The PDK used here is ASAP7 with modified .lib files: the timing, capacitance and power values were changed, while the .lef, .gds and wire RC files are unchanged. All results below are for the modified .lib, and differ from what the original PDK gives.

## config.mk

```make
export PLATFORM = asap7
export DESIGN_NAME = uart_tx_flat
export DESIGN_NICKNAME = d
export VERILOG_FILES = /design/src/rtl/uart_tx_if.sv /design/src/rtl/uart_tx.sv /design/src/flat_wrapper.sv
export SDC_FILE = /design/constraint.sdc
export NUM_CORES = 1
export LEC_CHECK = 0
export BUFFER_PORTS_ARGS = -buffer_cell BUFx4_ASAP7_75t_R
export CAP_MARGIN = 20
export CORE_UTILIZATION = 55
export CORNER = TC
export CTS_CLUSTER_DIAMETER = 20
export DETAILED_ROUTE_END_ITERATION = 6
export PLACE_DENSITY = 0.78
export SYNTH_ARGS = -nofsm -noshare
export SYNTH_HDL_FRONTEND = slang
export SYNTH_SLANG_ARGS = --single-unit
export TC_NLDM_LIB_FILES = /design/modified/asap7sc7p5t_AO_RVT_TT_nldm_211120.lib /design/modified/asap7sc7p5t_INVBUF_RVT_TT_nldm_220122.lib /design/modified/asap7sc7p5t_OA_RVT_TT_nldm_211120.lib /design/modified/asap7sc7p5t_SIMPLE_RVT_TT_nldm_211120.lib /design/modified/asap7sc7p5t_SEQ_RVT_TT_nldm_220123.lib
```

## constraint.sdc

```tcl
# times in ps, capacitances in fF
create_clock -name clk -period 630 [get_ports clk]
set_input_delay 63 -clock clk [delete_from_list [all_inputs] [get_ports clk]]
set_output_delay 63 -clock clk [all_outputs]
set_load 10 [all_outputs]
```

## src/rtl/uart_tx_if.sv

```systemverilog
// Parallel request / serial line bundle between a UART_TX client and the transmitter.
// The client drives the word and configuration; the transmitter drives TX_OUT and busy.
interface uart_tx_if;
  logic [7:0] P_DATA;
  logic       Data_Valid;
  logic       PAR_EN;
  logic       PAR_TYP;
  logic [4:0] Prescale;
  logic       TX_OUT;
  logic       busy;

  modport master (
    output P_DATA, Data_Valid, PAR_EN, PAR_TYP, Prescale,
    input  TX_OUT, busy
  );

  modport slave (
    input  P_DATA, Data_Valid, PAR_EN, PAR_TYP, Prescale,
    output TX_OUT, busy
  );
endinterface

```

## src/rtl/uart_tx.sv

```systemverilog
// UART transmitter: start, 8 data bits LSB first, optional parity, stop; Prescale clk per bit.
// Optional macro UART_TX_TWO_STOP_EN stretches the stop phase to two bit periods.
//
// state  | meaning
// IDLE   | line high, waiting for Data_Valid
// START  | line low for one bit period
// DATA   | shadow bits 0..7, one bit period each
// PARITY | XOR of data bits XOR PAR_TYP
// STOP   | line high for one (or two) bit periods
module uart_tx (
  input  logic     clk,
  input  logic     rst,
  uart_tx_if.slave bus
);

  typedef enum logic [2:0] {
    IDLE   = 3'd0,
    START  = 3'd1,
    DATA   = 3'd2,
    PARITY = 3'd3,
    STOP   = 3'd4
  } state_e;

  state_e     state_q, state_d;
  logic [4:0] cnt_q, cnt_d;
  logic [2:0] idx_q, idx_d;
  logic [7:0] data_q, data_d;
  logic       par_en_q, par_en_d;
  logic       par_typ_q, par_typ_d;
  logic [4:0] pre_q, pre_d;
  logic       tx_q, tx_d;
  logic       busy_q, busy_d;
`ifdef UART_TX_TWO_STOP_EN
  logic       stop2_q, stop2_d;
`endif

  logic       bit_done;
  logic [2:0] idx_nxt;
  logic       par_bit;

  assign bit_done = (cnt_q == (pre_q - 5'd1));
  assign idx_nxt  = idx_q + 3'd1;
  assign par_bit  = (^data_q) ^ par_typ_q;

  always_ff @(posedge clk or negedge rst) begin
    if (!rst) begin
      state_q   <= IDLE;
      cnt_q     <= 5'd0;
      idx_q     <= 3'd0;
      data_q    <= 8'd0;
      par_en_q  <= 1'b0;
      par_typ_q <= 1'b0;
      pre_q     <= 5'd0;
      tx_q      <= 1'b1;
      busy_q    <= 1'b0;
`ifdef UART_TX_TWO_STOP_EN
      stop2_q   <= 1'b0;
`endif
    end else begin
      state_q   <= state_d;
      cnt_q     <= cnt_d;
      idx_q     <= idx_d;
      data_q    <= data_d;
      par_en_q  <= par_en_d;
      par_typ_q <= par_typ_d;
      pre_q     <= pre_d;
      tx_q      <= tx_d;
      busy_q    <= busy_d;
`ifdef UART_TX_TWO_STOP_EN
      stop2_q   <= stop2_d;
`endif
    end
  end

  // Outputs are registered from the next-state decision, so the line and busy
  // change on the same edge as the state they belong to.
  always_comb begin
    state_d   = state_q;
    cnt_d     = cnt_q;
    idx_d     = idx_q;
    data_d    = data_q;
    par_en_d  = par_en_q;
    par_typ_d = par_typ_q;
    pre_d     = pre_q;
    tx_d      = tx_q;
    busy_d    = busy_q;
`ifdef UART_TX_TWO_STOP_EN
    stop2_d   = stop2_q;
`endif

    case (state_q)
      IDLE: begin
        tx_d   = 1'b1;
        busy_d = 1'b0;
        if (bus.Data_Valid) begin
          data_d    = bus.P_DATA;
          par_en_d  = bus.PAR_EN;
          par_typ_d = bus.PAR_TYP;
          pre_d     = (bus.Prescale == 5'd0) ? 5'd1 : bus.Prescale;
          cnt_d     = 5'd0;
          idx_d     = 3'd0;
          state_d   = START;
          tx_d      = 1'b0;
          busy_d    = 1'b1;
        end
      end

      START: begin
        if (bit_done) begin
          cnt_d   = 5'd0;
          state_d = DATA;
          tx_d    = data_q[0];
        end else begin
          cnt_d = cnt_q + 5'd1;
        end
      end

      DATA: begin
        if (bit_done) begin
          cnt_d = 5'd0;
          if (idx_q == 3'd7) begin
            if (par_en_q) begin
              state_d = PARITY;
              tx_d    = par_bit;
            end else begin
              state_d = STOP;
              tx_d    = 1'b1;
            end
`ifdef UART_TX_TWO_STOP_EN
            stop2_d = 1'b0;
`endif
          end else begin
            idx_d = idx_nxt;
            tx_d  = data_q[idx_nxt];
          end
        end else begin
          cnt_d = cnt_q + 5'd1;
        end
      end

      PARITY: begin
        if (bit_done) begin
          cnt_d   = 5'd0;
          state_d = STOP;
          tx_d    = 1'b1;
        end else begin
          cnt_d = cnt_q + 5'd1;
        end
      end

      STOP: begin
        tx_d = 1'b1;
        if (bit_done) begin
          cnt_d = 5'd0;
`ifdef UART_TX_TWO_STOP_EN
          if (!stop2_q) begin
            stop2_d = 1'b1;
          end else begin
            stop2_d = 1'b0;
            state_d = IDLE;
            busy_d  = 1'b0;
          end
`else
          state_d = IDLE;
          busy_d  = 1'b0;
`endif
        end else begin
          cnt_d = cnt_q + 5'd1;
        end
      end

      default: begin
        state_d = IDLE;
        cnt_d   = 5'd0;
        tx_d    = 1'b1;
        busy_d  = 1'b0;
      end
    endcase
  end

  assign bus.TX_OUT = tx_q;
  assign bus.busy   = busy_q;

endmodule

```

## src/flat_wrapper.sv

```systemverilog
// flat-port wrapper written by rule: the top's interface ports become plain ports
module uart_tx_flat 
  (clk, rst, bus_P_DATA, bus_Data_Valid, bus_PAR_EN, bus_PAR_TYP, bus_Prescale, bus_TX_OUT, bus_busy);
  uart_tx_if bus_i ();
  input  logic clk;
  input  logic rst;
  input wire logic [$bits(bus_i.P_DATA)-1:0] bus_P_DATA;
  input wire logic [$bits(bus_i.Data_Valid)-1:0] bus_Data_Valid;
  input wire logic [$bits(bus_i.PAR_EN)-1:0] bus_PAR_EN;
  input wire logic [$bits(bus_i.PAR_TYP)-1:0] bus_PAR_TYP;
  input wire logic [$bits(bus_i.Prescale)-1:0] bus_Prescale;
  output wire logic [$bits(bus_i.TX_OUT)-1:0] bus_TX_OUT;
  output wire logic [$bits(bus_i.busy)-1:0] bus_busy;
  assign bus_i.P_DATA = bus_P_DATA;
  assign bus_i.Data_Valid = bus_Data_Valid;
  assign bus_i.PAR_EN = bus_PAR_EN;
  assign bus_i.PAR_TYP = bus_PAR_TYP;
  assign bus_i.Prescale = bus_Prescale;
  assign bus_TX_OUT = bus_i.TX_OUT;
  assign bus_busy = bus_i.busy;
  uart_tx u_core (.clk(clk), .rst(rst), .bus(bus_i));
endmodule
```

## asap7_excerpts/config.mk

```make
# Some lines of asap7/config.mk
# A value set with ?= is a default, which the design's own settings replace.
export DONT_USE_CELLS          = *x1p*_ASAP7* *xp*_ASAP7*
export DONT_USE_CELLS          += SDF* ICG*
export IO_PLACER_H             ?= M4
export IO_PLACER_V             ?= M5
export PLACE_DENSITY ?= 0.60
export MIN_ROUTING_LAYER       ?= M2
export MIN_CLK_ROUTING_LAYER   ?= M4
export MAX_ROUTING_LAYER       ?= M7
```

## asap7_excerpts/tech.lef

```lef
# Some lines of asap7/lef/asap7_tech_1x_201209.lef
LAYER M1
  TYPE ROUTING ;
  DIRECTION VERTICAL ;
  PITCH 0.036 ;
  WIDTH 0.018 ;
END M1
LAYER M2
  TYPE ROUTING ;
  DIRECTION HORIZONTAL ;
  WIDTH 0.018 ;
  PITCH 0.045 0.036 ;
END M2
LAYER M3
  TYPE ROUTING ;
  DIRECTION VERTICAL ;
  PITCH 0.036 ;
  WIDTH 0.018 ;
END M3
LAYER M4
  TYPE ROUTING ;
  DIRECTION HORIZONTAL ;
  PITCH 0.048 ;
  WIDTH 0.024 ;
END M4
LAYER M5
  TYPE ROUTING ;
  DIRECTION VERTICAL ;
  PITCH 0.048 ;
  WIDTH 0.024 ;
END M5
LAYER M6
  TYPE ROUTING ;
  DIRECTION HORIZONTAL ;
  PITCH 0.064 ;
  WIDTH 0.032 ;
END M6
LAYER M7
  TYPE ROUTING ;
  DIRECTION VERTICAL ;
  PITCH 0.064 ;
  WIDTH 0.032 ;
  TYPE ROUTING ;
  DIRECTION VERTICAL ;
END M7
# Some lines of asap7/lef/asap7sc7p5t_28_R_1x_220121a.lef
SITE asap7sc7p5t
  CLASS CORE ;
  SIZE 0.054 BY 0.270 ;
END asap7sc7p5t
```

## asap7_excerpts/setRC.tcl

```tcl
# Some lines of asap7/setRC.tcl
# Resistance in kohm and capacitance in fF, per um of wire. Final timing uses extracted values instead.
set_layer_rc -layer M2 -resistance 4.62311E-02 -capacitance 1.84542E-01
set_layer_rc -layer M3 -resistance 3.63251E-02 -capacitance 1.53955E-01
set_layer_rc -layer M4 -resistance 2.03083E-02 -capacitance 1.89434E-01
set_layer_rc -layer M5 -resistance 1.93005E-02 -capacitance 1.71593E-01
set_layer_rc -layer M6 -resistance 1.18619E-02 -capacitance 1.76146E-01
set_layer_rc -layer M7 -resistance 1.25311E-02 -capacitance 1.47030E-01
set_wire_rc -signal -resistance 3.23151E-02 -capacitance 1.73323E-01
set_wire_rc -clock -resistance 5.13971E-02 -capacitance 1.44549E-01
```

## asap7_excerpts/modified/cells.lib

```liberty
/* modified .lib (not the original values) */
/* Excerpt of the modified library that the flow read. It holds, for a selection of cell families,
   the type with the most total area after synthesis (run 1). It also covers part of the worst setup
   path after synthesis (run 1). Some of that path's arcs have their delay table, with only the
   index points near the path's slews and loads. Of an arc's conditions, only those that set its
   delay on the path are kept. The other tables are samples, cut to their first index points. All
   files have the units and conditions of the first. Other cells, attributes and tables are omitted.
   */
/* /design/modified/asap7sc7p5t_AO_RVT_TT_nldm_211120.lib (modified) */
library (asap7sc7p5t_AO_RVT_TT_nldm_211120) {
  delay_model : table_lookup;
  capacitive_load_unit (1,ff);
  leakage_power_unit : "1pW";
  time_unit : "1ps";
  voltage_unit : "1V";
  input_threshold_pct_fall : 50;
  input_threshold_pct_rise : 50;
  nom_voltage : 0.7;
  output_threshold_pct_fall : 50;
  output_threshold_pct_rise : 50;
  slew_lower_threshold_pct_fall : 10;
  slew_lower_threshold_pct_rise : 10;
  slew_upper_threshold_pct_fall : 90;
  slew_upper_threshold_pct_rise : 90;
  lu_table_template (delay_template_7x7_x1) {
    variable_1 : input_net_transition;
    variable_2 : total_output_net_capacitance;
  }
  power_lut_template (power_template_7x7_x1) {
    variable_1 : input_transition_time;
    variable_2 : total_output_net_capacitance;
  }
  cell (AO21x1_ASAP7_75t_R) {
    area : 0.08748;
    leakage_power () {
      value : 161.373;
    }
    pin (Y) {
      direction : output;
      function : "(A1 * A2) + (B)";
      max_capacitance : 46.08;
      timing () {
        related_pin : "B";
        timing_sense : positive_unate;
        timing_type : combinational;
        when : "(!A1 * A2)";
        cell_rise (delay_template_7x7_x1) {
          index_1 ("10, 20, 40");
          index_2 ("0.72, 1.44");
          values ( \
            "26.9954, 32.3732", \
            "32.1604, 37.5546", \
            "39.3755, 44.8553" \
          );
        }
      }
      internal_power () {
        related_pin : "B";
        when : "(!A1 * !A2)";
        rise_power (power_template_7x7_x1) {
          index_1 ("5, 10");
          index_2 ("0.72, 1.44, 2.88");
          values ( \
            "0.156662, 0.162945, 0.16809", \
            "0.150214, 0.156142, 0.161476" \
          );
        }
      }
    }
    pin (A1) {
      direction : input;
      capacitance : 0.411459;
    }
    pin (A2) {
      direction : input;
      capacitance : 0.421815;
    }
    pin (B) {
      direction : input;
      capacitance : 0.422345;
    }
  }
}
/* /design/modified/asap7sc7p5t_INVBUF_RVT_TT_nldm_220122.lib (modified) */
library (asap7sc7p5t_INVBUF_RVT_TT_nldm_211120) {
  lu_table_template (delay_template_7x7_x1) {
    variable_1 : input_net_transition;
    variable_2 : total_output_net_capacitance;
  }
  cell (BUFx2_ASAP7_75t_R) {
    area : 0.0729;
    leakage_power () {
      value : 221.01;
    }
    pin (Y) {
      direction : output;
      function : "A";
      max_capacitance : 92.16;
    }
    pin (A) {
      direction : input;
      capacitance : 0.496879;
    }
  }
  cell (BUFx6f_ASAP7_75t_R) {
    area : 0.1458;
    pin (Y) {
      direction : output;
      function : "A";
      max_capacitance : 184.32;
      timing () {
        related_pin : "A";
        timing_sense : positive_unate;
        timing_type : combinational;
        cell_rise (delay_template_7x7_x1) {
          index_1 ("20, 40");
          index_2 ("2.88, 5.76");
          values ( \
            "28.7992, 32.313", \
            "36.077, 39.6984" \
          );
        }
      }
    }
    pin (A) {
      direction : input;
      capacitance : 1.11867;
    }
  }
  cell (INVx1_ASAP7_75t_R) {
    area : 0.04374;
    leakage_power () {
      value : 51.6704;
    }
    pin (Y) {
      direction : output;
      function : "!A";
      max_capacitance : 46.08;
      timing () {
        related_pin : "A";
        timing_sense : negative_unate;
        timing_type : combinational;
        cell_rise (delay_template_7x7_x1) {
          index_1 ("5, 10");
          index_2 ("0.72, 1.44");
          values ( \
            "11.2587, 16.0412", \
            "14.18, 18.9339" \
          );
        }
      }
    }
    pin (A) {
      direction : input;
      capacitance : 0.644725;
    }
  }
}
/* /design/modified/asap7sc7p5t_OA_RVT_TT_nldm_211120.lib (modified) */
library (asap7sc7p5t_OA_RVT_TT_nldm_211120) {
  lu_table_template (delay_template_7x7_x1) {
    variable_1 : input_net_transition;
    variable_2 : total_output_net_capacitance;
  }
  cell (OA31x2_ASAP7_75t_R) {
    area : 0.2187;
    pin (Y) {
      direction : output;
      function : "(A1 * B1) + (A2 * B1) + (A3 * B1)";
      max_capacitance : 92.16;
      timing () {
        related_pin : "A3";
        timing_sense : positive_unate;
        timing_type : combinational;
        cell_rise (delay_template_7x7_x1) {
          index_1 ("20, 40");
          index_2 ("1.44, 2.88");
          values ( \
            "48.2096, 54.5767", \
            "57.6678, 64.0948" \
          );
        }
      }
    }
    pin (A1) {
      direction : input;
      capacitance : 0.714222;
    }
    pin (A2) {
      direction : input;
      capacitance : 0.717917;
    }
    pin (A3) {
      direction : input;
      capacitance : 0.861548;
    }
    pin (B1) {
      direction : input;
      capacitance : 0.406458;
    }
  }
  cell (OAI21x1_ASAP7_75t_R) {
    area : 0.11664;
    leakage_power () {
      value : 121.874;
    }
    pin (Y) {
      direction : output;
      function : "(!A1 * !A2) + (!B)";
      max_capacitance : 46.08;
    }
    pin (A1) {
      direction : input;
      capacitance : 0.901044;
    }
    pin (A2) {
      direction : input;
      capacitance : 0.771523;
    }
    pin (B) {
      direction : input;
      capacitance : 1.01306;
    }
  }
}
/* /design/modified/asap7sc7p5t_SIMPLE_RVT_TT_nldm_211120.lib (modified) */
library (asap7sc7p5t_SIMPLE_RVT_TT_nldm_211120) {
  lu_table_template (delay_template_7x7_x1) {
    variable_1 : input_net_transition;
    variable_2 : total_output_net_capacitance;
  }
  power_lut_template (power_template_7x7_x1) {
    variable_1 : input_transition_time;
    variable_2 : total_output_net_capacitance;
  }
  cell (AND3x1_ASAP7_75t_R) {
    area : 0.08748;
    leakage_power () {
      value : 105.798;
    }
    pin (Y) {
      direction : output;
      function : "(A * B * C)";
      max_capacitance : 46.08;
      timing () {
        related_pin : "C";
        timing_sense : positive_unate;
        timing_type : combinational;
        cell_rise (delay_template_7x7_x1) {
          index_1 ("20, 40, 80");
          index_2 ("0.72, 1.44");
          values ( \
            "35.4087, 40.4849", \
            "39.3553, 44.556", \
            "45.3998, 50.7096" \
          );
        }
      }
    }
    pin (A) {
      direction : input;
      capacitance : 0.607448;
    }
    pin (B) {
      direction : input;
      capacitance : 0.569605;
    }
    pin (C) {
      direction : input;
      capacitance : 0.568859;
    }
  }
  cell (NAND2x1_ASAP7_75t_R) {
    area : 0.08748;
    leakage_power () {
      value : 87.5861;
    }
    pin (Y) {
      direction : output;
      function : "(!A) + (!B)";
      max_capacitance : 46.08;
      timing () {
        related_pin : "A";
        timing_sense : negative_unate;
        timing_type : combinational;
        cell_rise (delay_template_7x7_x1) {
          index_1 ("5, 10");
          index_2 ("0.72, 1.44, 2.88");
          values ( \
            "14.3204, 18.411, 26.3895", \
            "16.6876, 20.9125, 28.8644" \
          );
        }
      }
    }
    pin (A) {
      direction : input;
      capacitance : 0.940674;
    }
    pin (B) {
      direction : input;
      capacitance : 0.940814;
    }
  }
  cell (NOR2x1_ASAP7_75t_R) {
    area : 0.08748;
    leakage_power () {
      value : 90.2691;
    }
    pin (Y) {
      direction : output;
      function : "(!A * !B)";
      max_capacitance : 46.08;
      timing () {
        related_pin : "A";
        timing_sense : negative_unate;
        timing_type : combinational;
        cell_rise (delay_template_7x7_x1) {
          index_1 ("5, 10");
          index_2 ("0.72, 1.44");
          values ( \
            "18.8022, 24.4861", \
            "21.8483, 27.577" \
          );
        }
      }
      internal_power () {
        related_pin : "B";
        rise_power (power_template_7x7_x1) {
          index_1 ("5, 10");
          index_2 ("0.72, 1.44, 2.88");
          values ( \
            "0.298786, 0.304642, 0.30885", \
            "0.289314, 0.298324, 0.300823" \
          );
        }
      }
    }
    pin (A) {
      direction : input;
      capacitance : 0.811102;
    }
    pin (B) {
      direction : input;
      capacitance : 0.823916;
    }
  }
  cell (OR3x1_ASAP7_75t_R) {
    area : 0.08748;
    leakage_power () {
      value : 90.8836;
    }
    pin (Y) {
      direction : output;
      function : "(A) + (B) + (C)";
      max_capacitance : 46.08;
      timing () {
        related_pin : "A";
        timing_sense : positive_unate;
        timing_type : combinational;
        cell_rise (delay_template_7x7_x1) {
          index_1 ("5, 10");
          index_2 ("0.72, 1.44");
          values ( \
            "18.4935, 22.7473", \
            "20.8228, 25.0685" \
          );
        }
      }
    }
    pin (A) {
      direction : input;
      capacitance : 0.65066;
    }
    pin (B) {
      direction : input;
      capacitance : 0.608368;
    }
    pin (C) {
      direction : input;
      capacitance : 0.608683;
    }
  }
  cell (TIEHIx1_ASAP7_75t_R) {
    area : 0.04374;
    leakage_power () {
      value : 0.824223;
    }
    pin (H) {
      direction : output;
      function : "1";
    }
  }
  cell (XNOR2x1_ASAP7_75t_R) {
    area : 0.17496;
    pin (Y) {
      direction : output;
      function : "(A * B) + (!A * !B)";
      max_capacitance : 46.08;
      timing () {
        related_pin : "A";
        timing_sense : positive_unate;
        timing_type : combinational;
        when : "B";
        cell_rise (delay_template_7x7_x1) {
          index_1 ("40, 80, 160");
          index_2 ("0.72, 1.44");
          values ( \
            "54.8707, 59.0769", \
            "68.6546, 72.7842", \
            "87.0427, 91.5324" \
          );
        }
      }
    }
    pin (A) {
      direction : input;
      capacitance : 1.42839;
    }
    pin (B) {
      direction : input;
      capacitance : 1.42537;
    }
  }
  cell (XNOR2x2_ASAP7_75t_R) {
    area : 0.16038;
    leakage_power () {
      value : 309.863;
    }
    pin (Y) {
      direction : output;
      function : "(A * B) + (!A * !B)";
      max_capacitance : 92.16;
    }
    pin (A) {
      direction : input;
      capacitance : 0.914296;
    }
    pin (B) {
      direction : input;
      capacitance : 0.883927;
    }
  }
}
/* /design/modified/asap7sc7p5t_SEQ_RVT_TT_nldm_220123.lib (modified) */
library (asap7sc7p5t_SEQ_RVT_TT_nldm_220123) {
  lu_table_template (delay_template_7x7) {
    variable_1 : input_net_transition;
    variable_2 : total_output_net_capacitance;
  }
  power_lut_template (passive_power_template_7x1) {
    variable_1 : input_transition_time;
  }
  cell (DFFASRHQNx1_ASAP7_75t_R) {
    area : 0.37908;
    leakage_power () {
      value : 530.941;
    }
    pin (QN) {
      direction : output;
      function : "IQN";
      max_capacitance : 46.08;
      timing () {
        related_pin : "CLK";
        timing_sense : non_unate;
        timing_type : rising_edge;
        cell_rise (delay_template_7x7) {
          index_1 ("5, 10");
          index_2 ("2.88, 5.76");
          values ( \
            "95.5524, 116.29", \
            "98.0937, 118.832" \
          );
        }
      }
    }
    pin (CLK) {
      direction : input;
      capacitance : 0.393464;
      internal_power () {
        when : "(!D * !RESETN * !SETN * !QN)";
        rise_power (passive_power_template_7x1) {
          index_1 ("5, 10");
          values ( \
            "0.277695, 0.274672" \
          );
        }
      }
    }
    pin (D) {
      direction : input;
      capacitance : 0.477427;
    }
    pin (RESETN) {
      direction : input;
      capacitance : 0.628821;
    }
    pin (SETN) {
      direction : input;
      capacitance : 0.917532;
    }
    ff (IQN,IQNN) {
      clear : "!SETN";
      clocked_on : "CLK";
      next_state : "!D";
      preset : "!RESETN";
    }
  }
}
```

# results with the modified .lib
# --- Cells and area after synthesis (run 1), for the excerpt's cell types ---
synth_cell_usage:
  columns: ["cell_type", "count", "total_area_um2"]
  rows:
  - ["DFFASRHQNx1", 28, 10.614]
  - ["AO21x1", 25, 2.187]
  - ["NOR2x1", 17, 1.487]
  - ["BUFx2", 19, 1.385]
  - ["NAND2x1", 12, 1.050]
  - ["XNOR2x2", 6, 0.962]
  - ["AND3x1", 8, 0.700]
  - ["OAI21x1", 6, 0.700]
  - ["INVx1", 14, 0.612]
  - ["OR3x1", 7, 0.612]
  - ["XNOR2x1", 3, 0.525]
  - ["BUFx6f", 2, 0.292]
  - ["OA31x2", 1, 0.219]
  - ["TIEHIx1", 1, 0.044]
  - ["types not in the excerpt (21)", 47, 5.263]
  - ["all cells", 196, 26.652]

# --- Worst setup path after synthesis (run 1), arc by arc ---
# Ideal clock, no wire load.
synth_path_start:
  path_type: "register to register"
  launch_clock_arrival_ps: 0.0
synth_arcs:
  columns: ["cell_type", "pins", "edge_in_out", "in_slew_ps", "load_cap_fF", "cell_delay_ps", "t_out_ps"]
  rows:
  - ["DFFASRHQNx1", "CLK->QN", "rise->rise", 0.0, 4.39, 103.9, 103.9]
  - ["XNOR2x1", "A->Y", "rise->rise", 76.2, 0.57, 66.5, 170.3]
  - ["AND3x1", "C->Y", "rise->rise", 49.8, 0.86, 41.9, 212.2]
  - ["OA31x2", "A3->Y", "rise->rise", 20.2, 0.91, 46.0, 258.2]
  - ["AO32x1", "A3->Y", "rise->rise", 19.9, 1.12, 48.5, 306.6]
  - ["BUFx6f", "A->Y", "rise->rise", 31.0, 5.75, 36.3, 343.0]
  - ["AND4x1", "B->Y", "rise->rise", 19.5, 0.42, 40.0, 382.9]
  - ["AO21x1", "B->Y", "rise->rise", 17.5, 0.59, 29.9, 412.8]
  - ["BUFx3", "A->Y", "rise->rise", 18.8, 0.48, 26.9, 439.7]
synth_path_end:
  t_arrival_ps: 439.7
  required_time_ps: 602.2
  setup_slack_ps: 162.5

# results with the modified .lib
==> summary.md, run 1 <==
| Metric | Value |
|---|---|
| Fin crit share | `80.08%` |
| YS warnings | `1` |
| Share of Yosys cell area claimed by the top area cell type | `39.82%` |
| Share of the yosys chip area belonging to registers | `39.82%` |
| Critical Path Sink Type | `register` |
| HP Class | `in -> async` |
| Post-synth ARST share | `100.0%` |
| Clk slew on worst S/H paths | `60 ps` |
| Share of layout cells above drive strength 1 | `24.31%` |
| Final worst path period need | `504.5 ps` |
| Critical Path RT | `678 ps` |
| Max-slew violation total from the final report | `0` |
| Initial core utilization | `57.12%` |
| Synth Flop Type | `DFFASRHQNx1` |
| Pre-CTS WS | `133.5 ps` |
| CTS root buffer | `BUFx2` |
| Startpoint types | `register` |
| Flop pwr share | `32.2%` |
| Switching portion of total power | `36.02%` |
| Vias in the first global route | `1542` |
| Clk sinks | `28` |
| Fin Setup TNS | `0 ps` |
| DR WL/cell | `1.429 um` |
| Worst vdd ir | `0.002433 V` |
| Synth area leaders | `DFFASRHQNx1, AO21x1, NOR2x1` |
| First-pass GRT wire length | `678 um` |
| Finish-stage setup viols | `0` |
| Vias/cell | `6.082` |
| CP Max Fanout | `8` |
| Worst r2r path cells | `6` |
| Crit-path cells | `XNOR2x1 > AND3x1 > OA31x2 > AO32x1 > AND4x1 > AO21x1` |
| Gr ovfl total | `0` |
| Reg2reg setup slack | `125 ps` |
| Worst slew pin tran | `267.7 ps` |
| Hold Violations, Final | `0` |
| Max Clk Rate | `1982 MHz` |
| Post-Layout Cell Count | `268` |
| Critical path class | `reg -> reg` |
| P_leak | `25.13 nW` |
| Diode count | `0` |
| Final HPWL DP | `301.7 um` |
| Comb pwr share | `60.4%` |
| Internal power | `0.2127 mW` |
| Most frequent cells in the layout | `DFFASRHQNx1, TIEHIx1, AO21x1` |
| FP Rows | `25` |
| Hold slack | `6.156 ps` |
| RSZ-0062 raised after global routing | `no` |
| Area leader, netlist | `DFFASRHQNx1` |
| DR pass1 iterations | `2` |
| Largest net degree at the start of global routing | `30` |
| Reg-to-Reg Start | `u_core.cnt_q[1]` |
| TritonCTS clock tree | `built` |
| Total track usage | `6.570%` |
| Status | `completed` |
| Longest Clk Path Bufs | `2` |
| CTS buffer count | `3` |
| Post-Syn Area | `26.65 um2` |
| Worst R2R End | `u_core.state_q[0]` |
| Max Cap Viol | `0` |
| P&R area growth vs syn | `9.793%` |
| Clk Latency, worst-skew pair | `74 ps` |
| Layout Skew | `6.531 ps` |
| Clock power frac | `7.5%` |
| Chip Height | `8.961 um` |
| Iteration-0 DRC count of the detailed router | `21` |
| Die area | `80.30 um2` |
| Port buffer count | `19` |
| Yosys reg bits | `28` |
| Layout Nets | `237` |
| Setup crit end | `u_core.state_q[0]` |
| Slowest CP cell | `DFFASRHQNx1` |
| Rel. slew slack | `16.34%` |
| Final WS setup | `125.5 ps` |
| Power Dens Cells | `11360 nW/um2` |
| Unique masters post-synth | `35` |
| WL final | `383 um` |
| Antenna viol nets, final | `0` |
| Switching power | `0.1197 mW` |
| I/O pins | `20` |
| Synth Area per Inst | `0.1360 um2` |
| Placed Instances | `263` |
| CP max stage delay | `132 ps` |
| Drt drc | `0` |
| Die width | `8.961 um` |
| Syn Inst Count | `196` |
| Setup crit start | `u_core.cnt_q[1]` |
| Critical Path AT | `553 ps` |
| Core footprint | `46.66 um2` |
| Total vias in the final route | `1630` |
| Htree depth | `1` |
| Gpl congestion | `0.4928` |
==> critical path: cells and delay by family, from the launching register on <==
kind / cells / cell delay [ps]
and+or+nand+nor: 2 / 107
AOI/OAI and AO/OA: 3 / 168
xor gates and xnor gates: 1 / 71
DFF: 1 / 132
==> power by group through the flow <==
stage | Clock (mW) | Sequential (mW) | Combinational [mW]
global placement | 0 | 0.109 | 0.199
global route | 0.0265 | 0.109 | 0.210
floorplan | 0 | 0.100 | 0.225
CTS | 0.0253 | 0.107 | 0.201
detailed placement | 0 | 0.109 | 0.201
finish | 0.0248 | 0.107 | 0.201
==> cells in the mapped netlist (all sizes together), types with 2 or more instances <==
library cell and number:
XNOR2 9, AND2 4, INV 14, AO21 25, AND3 8, OA21 6
NAND2 13, NOR2 18, OR3 7, AND4 7, DFFASRHQN 28, OR2 4
OA211 3, BUF 29, OAI21 6, XOR2 3, AOI21 2
==> kinds of logic after synthesis <==
kind of cell,share of synthesized area [%]
other,0.1641
and+or+nand+nor,22.32
AOI/OAI and AO/OA,18.82
xor gates and xnor gates,7.440
buffers and inverters,11.43
DFF,39.82
==> flip-flops by register name, summed over array words and instances (netlist names) <==
name	flops
u_core.pre_q	5
u_core.par_en_q	1
u_core.par_typ_q	1
u_core.idx_q	3
u_core.bus.busy	1
u_core.cnt_q	5
u_core.bus.TX_OUT	1
u_core.data_q	8
u_core.state_q	3
==> layout make-up <==
type / instances / area (um2)
flip-flops and latches: 28 / 10.61
well taps: 50 / 1.458
repair buffers: 20 / 2.012
clock buffers: 4 / 0.3937
multi-input cells: 124 / 12.95
tie cells: 28 / 1.225
inverters: 14 / 0.6124
fillers: 270 / 17.39
==> metal layers <==
| layer | vias up | wire (um) | global-route usage [%] |
|---|---|---|---|
| M6 | 0 | 0 | 0 |
| M3 | 72 | 174 | 11.66 |
| M7 | - | 0 | 0 |
| M4 | 9 | 37 | 2.413 |
| M2 | 903 | 162 | 16.55 |
| M5 | 0 | 8 | 1.703 |
| M1 | 646 | - | - |
==> worst min path at each step <==
stage          depth (start not counted)  from           endpoint
2_1_floorplan                          0   rst  u_core.bus.TX_OUT
3_3_place_gp                           1   rst    u_core.idx_q[1]
3_5_place_dp                           1   rst    u_core.idx_q[1]
4_1_cts                                2   rst    u_core.idx_q[2]
5_1_grt                                2   rst    u_core.idx_q[2]
6_report                               2   rst    u_core.idx_q[0]
==> repair_timing <==
action | 4_1_cts | 5_1_grt
resized for setup | 0 | 0
setup buffers | 0 | 0
hold buffers | 1 | 0
endpoints found under the hold margin | 28 | 0
==> through the flow <==
step                      utilization, %  power (mW)  cell area (um2)
after CTS                          62.72      0.3333            29.26
after global placement             61.72      0.3072            28.80
after floorplan                        -      0.3258            27.83
final                              62.72      0.3324            29.26
after detailed placement           61.72      0.3096            28.80
after global routing               62.72      0.3458            29.26
No activity file was read; power rests on OpenSTA's default activity.
==> inputs of run 2 (changes only) <==
--- a/config.mk
+++ b/config.mk
@@ -5,13 +5,14 @@
 export SDC_FILE = /design/constraint.sdc
 export NUM_CORES = 1
 export LEC_CHECK = 0
+export ABC_AREA = 1
 export BUFFER_PORTS_ARGS = -buffer_cell BUFx4_ASAP7_75t_R
 export CAP_MARGIN = 20
 export CORE_UTILIZATION = 55
 export CORNER = TC
 export CTS_CLUSTER_DIAMETER = 20
 export DETAILED_ROUTE_END_ITERATION = 6
-export PLACE_DENSITY = 0.78
+export PLACE_DENSITY = 0.77
 export SYNTH_ARGS = -nofsm -noshare
 export SYNTH_HDL_FRONTEND = slang
 export SYNTH_SLANG_ARGS = --single-unit
==> constraint.sdc (replaced) <==
# times in ps, capacitances in fF
create_clock -name clk -period 510 [get_ports clk]
set_input_delay 51 -clock clk [delete_from_list [all_inputs] [get_ports clk]]
set_output_delay 51 -clock clk [all_outputs]
set_load 10 [all_outputs]
# results with the modified .lib
==> run 2 against run 1 <==
  * Total power is 50% higher
  * Sequential share of layout area is 7.5 points lower
  * Hold slack better by 2.8 ps
  * Setup slack worse by 110 ps
  * Critical path depth is 2 higher
==> summary.md, run 2 <==
| Metric | Value |
|---|---|
| Area leader, netlist | `DFFASRHQNx1` |
| CTS buffer count | `3` |
| Post-synth ARST share | `100.0%` |
| Clk slew on worst S/H paths | `63 ps` |
| P&R area growth vs syn | `14.48%` |
| Max Clk Rate | `2033 MHz` |
| Layout Nets | `320` |
| HP Class | `in -> reg` |
| Die area | `93.20 um2` |
| Routed wl M3 | `281 um` |
| Chip Height | `9.654 um` |
| Worst slew pin tran | `158.9 ps` |
| Placed Area | `35.97 um2` |
| Internal power | `0.2828 mW` |
| Most common cell after layout, fill and taps aside | `INVx1` |
| Status | `completed` |
| Core footprint | `57.56 um2` |
| Layout Skew | `6.449 ps` |
| WL M4 | `53 um` |
| Design area | `36.89 um2` |
| Antenna viol nets, final | `0` |
| FP Rows | `28` |
| Critical path class | `reg -> reg` |
| Critical Path RT | `558 ps` |
| RSZ-0062 raised after global routing | `yes` |
| Total track usage | `7.834%` |
| Fin crit share | `96.45%` |
| Flop pwr share | `26.4%` |
| Critical Path Sink Type | `register` |
| Synth Area per Inst | `0.1244 um2` |
| Iteration-0 DRC count of the detailed router | `87` |
| Largest registers | `u_core.data_q: 8 flops, u_core.cnt_q: 5 flops, u_core.pre_q: 5 flops` |
| Synth top cells by count | `INVx1, NAND2x1, DFFASRHQNx1, AO21x1, AND3x1` |
| Switching portion of total power | `43.31%` |
| DR pass1 iterations | `2` |
| Max FFs per register | `8` |
| Most flop-heavy register | `u_core.data_q` |
| Share of layout cells above drive strength 1 | `23.26%` |
| Most frequent cells in the layout | `INVx1, NAND2x1, DFFASRHQNx1, TIEHIx1, AO21x1` |
| Post-Syn Area | `32.22 um2` |
| Initial core utilization | `55.98%` |
| Yosys reg bits | `28` |
| Share of Yosys cell area claimed by the top area cell type | `32.94%` |
| Share of the yosys chip area belonging to registers | `32.94%` |
| Synth Flop Type | `DFFASRHQNx1` |
| Switching power | `0.2161 mW` |
| Post-Layout Cell Count | `357` |
| Largest net degree at the start of global routing | `28` |
| Vias in the first global route | `2012` |
| Final HPWL DP | `419.1 um` |
| Hold Violations, Final | `0` |
| TritonCTS clock tree | `built` |
| WL final | `554 um` |
| DR WL/cell | `1.552 um` |
| Hold slack | `8.994 ps` |
| Final Power | `0.4990 mW` |
| Gr ovfl total | `0` |
| Total vias in the final route | `2231` |
| Max Cap Viol | `0` |
| Vias/cell | `6.249` |
| Placed Instances | `347` |
| Worst vdd ir | `0.003143 V` |
| Diode count | `0` |
| YS warnings | `1` |
| Comb pwr share | `67.4%` |
| Max-slew violation total from the final report | `0` |
| Critical Path AT | `540 ps` |
| Clock power frac | `6.3%` |
| Port buffer count | `19` |
| Synth area leaders | `DFFASRHQNx1, NAND2x1, AO21x1` |
| P_leak | `33.20 nW` |
| Startpoint types | `register` |
| CTS root buffer | `BUFx2` |
| CP Max Fanout | `7` |
| Syn Inst Count | `259` |
| Rel. slew slack | `50.33%` |
| Final worst path period need | `491.9 ps` |
| Htree depth | `1` |
| I/O pins | `20` |
| Clk sinks | `28` |
| Power Dens Cells | `13530 nW/um2` |
| Drt drc | `0` |
| Die width | `9.654 um` |
| Fin Setup TNS | `0 ps` |
| Unique masters post-synth | `28` |
| Routed length on M2 | `211 um` |
| Finish-stage setup viols | `0` |
| Clk Latency, worst-skew pair | `74 ps` |
| Longest Clk Path Bufs | `2` |
| Gpl congestion | `0.5585` |
| First-pass GRT wire length | `915 um` |
## run 2: cell count changes after synthesis, moves of 5 or more
cell | before | now
INVx1 | 14 | 36
XOR2x2 | 2 | 7
AOI21x1 | 2 | 8
NAND3x1 | 0 | 14
OR3x1 | 7 | 2
AND4x1 | 6 | 0
NAND2x1 | 12 | 36
NOR2x1 | 17 | 6
AND3x1 | 8 | 22
AND2x2 | 4 | 10
OAI21x1 | 6 | 16
OA21x2 | 6 | 0
BUFx3 | 6 | 0
## run 2: cell families (layout without fill, tap and decap cells)
kind of cell / count (synthesis) / in the layout / share of synthesized area (%)
other: 1 / 28 / 0.1357
XOR/XNOR: 12 / 12 / 6.063
buffers and inverters: 64 / 79 / 11.67
AO/OA/AOI/OAI: 56 / 56 / 18.37
flip-flops: 28 / 28 / 32.94
AND/OR/NAND/NOR: 98 / 98 / 30.81
## run 2: worst paths after layout
kind | startpoint | to | slack (ps) | depth (start not counted)
hold reg to reg | u_core.bus.busy | u_core.bus.busy | 109 | 2
setup reg to reg | u_core.pre_q[1] | u_core.idx_q[0] | 18 | 8
min in group asynchronous | rst | u_core.bus.TX_OUT | 26 | 4
setup / recovery | u_core.pre_q[1] | u_core.idx_q[0] | 18 | 8
hold / removal | bus_PAR_TYP | u_core.par_typ_q | 9 | 2
max in group asynchronous | rst | u_core.pre_q[3] | 373 | 5
## run 2: layout make-up
type	count	area, um2
well taps	56	1.633
inverters	40	1.823
repair buffers	35	3.339
flip-flops and latches	28	10.61
fillers	346	20.67
multi-input cells	166	17.86
clock buffers	4	0.3937
tie cells	28	1.225
## run 2: metal layers
metal	track usage, %	share of wire (%)	vias up
M2	19.70	38	1228
M1	-	-	867
M7	0	0	-
M4	1.361	9.6	14
M5	1.372	1.4	0
M6	0	0	0
M3	15.57	51	122
## run 2: metrics by stage
step | utilization, % | setup slack [ps]
after global placement | 62.49 | 33.58
after floorplan | - | 53.44
after CTS | 63.55 | 16.39
final | 64.08 | 18.10
after detailed placement | 62.49 | 28.60
after global routing | 64.08 | -0.7078
## run 2: critical path: stages (launching register included)
cell         delay (ps)
DFFASRHQNx1         150
NAND3x1              78
AOI21x1              45
NAND2x2              38
AND2x2               37
OAI21x1              23
NAND2x2              39
OAI21x1              29
NAND2x1              25
## run 2: repair_timing
action,in CTS,in global routing
setup buffers,0,2
gates resized for setup,0,1
endpoints found under the hold margin,28,1
hold buffers,3,1
endpoints found under the setup margin,0,3
## run 2: power by group through the flow
stage                     logic (mW)  clock network [mW]  registers [mW]
final                          0.336              0.0313           0.132
after global routing           0.352              0.0335           0.134
after CTS                      0.330              0.0317           0.132
after detailed placement       0.329                   0           0.134
after global placement         0.326                   0           0.133
after floorplan                0.317                   0           0.124
==> inputs of run 3 (changes only) <==
--- a/config.mk
+++ b/config.mk
@@ -8,11 +8,12 @@
 export ABC_AREA = 1
 export BUFFER_PORTS_ARGS = -buffer_cell BUFx4_ASAP7_75t_R
 export CAP_MARGIN = 20
-export CORE_UTILIZATION = 55
+export CORE_MARGIN = 1
+export CORE_UTILIZATION = 42
 export CORNER = TC
 export CTS_CLUSTER_DIAMETER = 20
 export DETAILED_ROUTE_END_ITERATION = 6
-export PLACE_DENSITY = 0.77
+export PLACE_DENSITY = 0.62
 export SYNTH_ARGS = -nofsm -noshare
 export SYNTH_HDL_FRONTEND = slang
 export SYNTH_SLANG_ARGS = --single-unit
# results with the modified .lib
==> run 3 against run 2 <==
  * Global-route usage fell by 1.6 points
  * Highest routed layer unchanged
  * Cell count is 2.0% higher
  * First-iteration DRC count fell by 60%
  * Clock-buffer cell count unchanged
  * Sequential power fell by 3%
==> summary.md, run 3 (synthesis results as in run 2) <==
| Metric | Value |
|---|---|
| Fin crit share | `94.22%` |
| Most flop-heavy register | `u_core.data_q` |
| P_leak | `33.03 nW` |
| Flop pwr share | `25.9%` |
| Internal power | `0.2808 mW` |
| P&R area growth vs syn | `14.93%` |
| Htree depth | `1` |
| Buf+Inv Stages, Crit Path | `2` |
| Max-slew violation total from the final report | `0` |
| Initial core utilization | `42.90%` |
| Vias/cell | `5.885` |
| Critical Path AT | `536 ps` |
| Critical Path RT | `566 ps` |
| Largest net degree at the start of global routing | `28` |
| Chip Height | `10.76 um` |
| CTS buffer count | `3` |
| Total vias in the final route | `2142` |
| Final worst path period need | `480.5 ps` |
| Hold Violations, Final | `0` |
| Comb pwr share | `67.5%` |
| Top delay family on crit path | `simple AND/OR/NAND/NOR gates` |
| WL M4 | `27 um` |
| Crit-path cells | `INVx3 > NAND2x1 > NAND2x1 > AOI21x1 > NAND2x1 > NAND2x2 > NAND2x2 > AOI21x1 > BUFx6f > NAND3x1 > NAND2x1` |
| Startpoint types | `register` |
| Gr ovfl total | `0` |
| Total track usage | `6.204%` |
| Critical path class | `reg -> reg` |
| Final HPWL DP | `427.1 um` |
| Post-cts resize count | `0` |
| Clk sinks | `28` |
| CTS root buffer | `BUFx2` |
| I/O pins | `20` |
| Power Dens Cells | `13360 nW/um2` |
| Port buffer count | `19` |
| Clk slew on worst S/H paths | `69 ps` |
| Core footprint | `75.12 um2` |
| Antenna viol nets, final | `0` |
| Rel. slew slack | `51.61%` |
| RSZ-0062 raised after global routing | `no` |
| Number of fill cells in the layout | `423` |
| Max FFs per register | `8` |
| Longest Clk Path Bufs | `2` |
| Worst slew pin tran | `154.9 ps` |
| Layout Skew | `8.506 ps` |
| First-pass GRT wire length | `900 um` |
| DR WL/cell | `1.525 um` |
| Largest registers | `u_core.data_q: 8 flops, u_core.cnt_q: 5 flops, u_core.pre_q: 5 flops` |
| Vias in the first global route | `2068` |
| Clock power frac | `6.5%` |
| Die area | `115.7 um2` |
| Most frequent cells in the layout | `INVx1, NAND2x1, DFFASRHQNx1, TIEHIx1, AO21x1` |
| FP Rows | `32` |
| Finish-stage setup viols | `0` |
| Pre-CTS WS | `25.98 ps` |
| Placed Area | `36.20 um2` |
| Switching portion of total power | `43.24%` |
| HP Class | `in -> reg` |
| Routed length on M2 | `218 um` |
| Die width | `10.76 um` |
| Diode count | `0` |
| Switching power | `0.2139 mW` |
| Iteration-0 DRC count of the detailed router | `35` |
| Max Cap Viol | `0` |
| Hold slack | `5.712 ps` |
| CP Max Fanout | `7` |
| Share of layout cells above drive strength 1 | `22.67%` |
| Drt drc | `0` |
| Crit-path most repeated cell | `NAND2x1` |
| TritonCTS clock tree | `built` |
| CP max stage delay | `138 ps` |
| DR pass1 iterations | `4` |
| Max Clk Rate | `2081 MHz` |
| Routed wl M3 | `298 um` |
| Critical Path Sink Type | `register` |
| Status | `completed` |
| Design area | `37.03 um2` |
| Layout Nets | `319` |
| Worst vdd ir | `0.002795 V` |
| Slowest CP cell | `DFFASRHQNx1` |
| Fin Setup TNS | `0 ps` |
| Clk Latency, worst-skew pair | `78 ps` |
| Final WS setup | `29.47 ps` |
| Gpl congestion | `0.5133` |
| WL final | `555 um` |
## run 3: cell count changes in the layout (fill, tap and decap cells not counted), sizes merged
cell  previous run  this run
BUF             39        38
## run 3: final timing paths
kind	start	to	slack (ps)	cells after the start
max	u_core.cnt_q[4]	u_core.idx_q[0]	29	11
min	bus_Prescale[1]	u_core.pre_q[1]	6	2
max reg2reg	u_core.cnt_q[4]	u_core.idx_q[0]	29	11
min reg2reg	u_core.bus.busy	u_core.bus.busy	108	2
max in group asynchronous	rst	u_core.bus.busy	379	5
min in group asynchronous	rst	u_core.bus.TX_OUT	19	4
## run 3: final cells by class
type / count / area [um2] / share of cell area, %
Multi-Input combinational cell: 166 / 17.80 / 48.07
Sequential cell: 28 / 10.61 / 28.66
Timing Repair Buffer: 34 / 3.310 / 8.937
Tap cell: 64 / 1.866 / 5.039
Inverter: 40 / 1.823 / 4.921
Tie cell: 28 / 1.225 / 3.307
Clock buffer: 4 / 0.3937 / 1.063
## run 3: per-stage QoR
step / power [mW] / util (%) / instances
after floorplan: 0.4415 / - / 286
after global placement: 0.4605 / 48.19 / 355
after detailed placement: 0.4630 / 48.19 / 355
after CTS: 0.4948 / 49.11 / 363
after global routing: 0.5159 / 49.30 / 364
final: 0.4947 / 49.30 / 364
## run 3: power groups by stage
stage	clock, mW	combinational [mW]	sequential, mW
2_1_floorplan	0	0.317	0.124
3_3_place_gp	0	0.327	0.133
3_5_place_dp	0	0.329	0.134
4_1_cts	0.0328	0.330	0.132
5_1_grt	0.0347	0.350	0.131
6_report	0.0324	0.334	0.128
## run 3: worst register-to-register path, stage delays in order, from the launching register on
cell and delay [ps]:
DFFASRHQNx1 138, INVx3 34, NAND2x1 27, NAND2x1 23, AOI21x1 29, NAND2x1 30, NAND2x2 32, NAND2x2 28
AOI21x1 34, BUFx6f 42, NAND3x1 21, NAND2x1 22
## run 3: routing by layer
metal	global-route usage, %	share of wire (%)
M2	13.17	39
M5	1.193	1.8
M4	1.363	4.9
M7	0	0
M6	0	0
M3	14.11	54
## run 3: repair_timing
action                                 CTS  global route
endpoints found under the hold margin   28             0
setup buffers                            0             1
hold buffers                             4             0
setup endpoints to repair                0             6
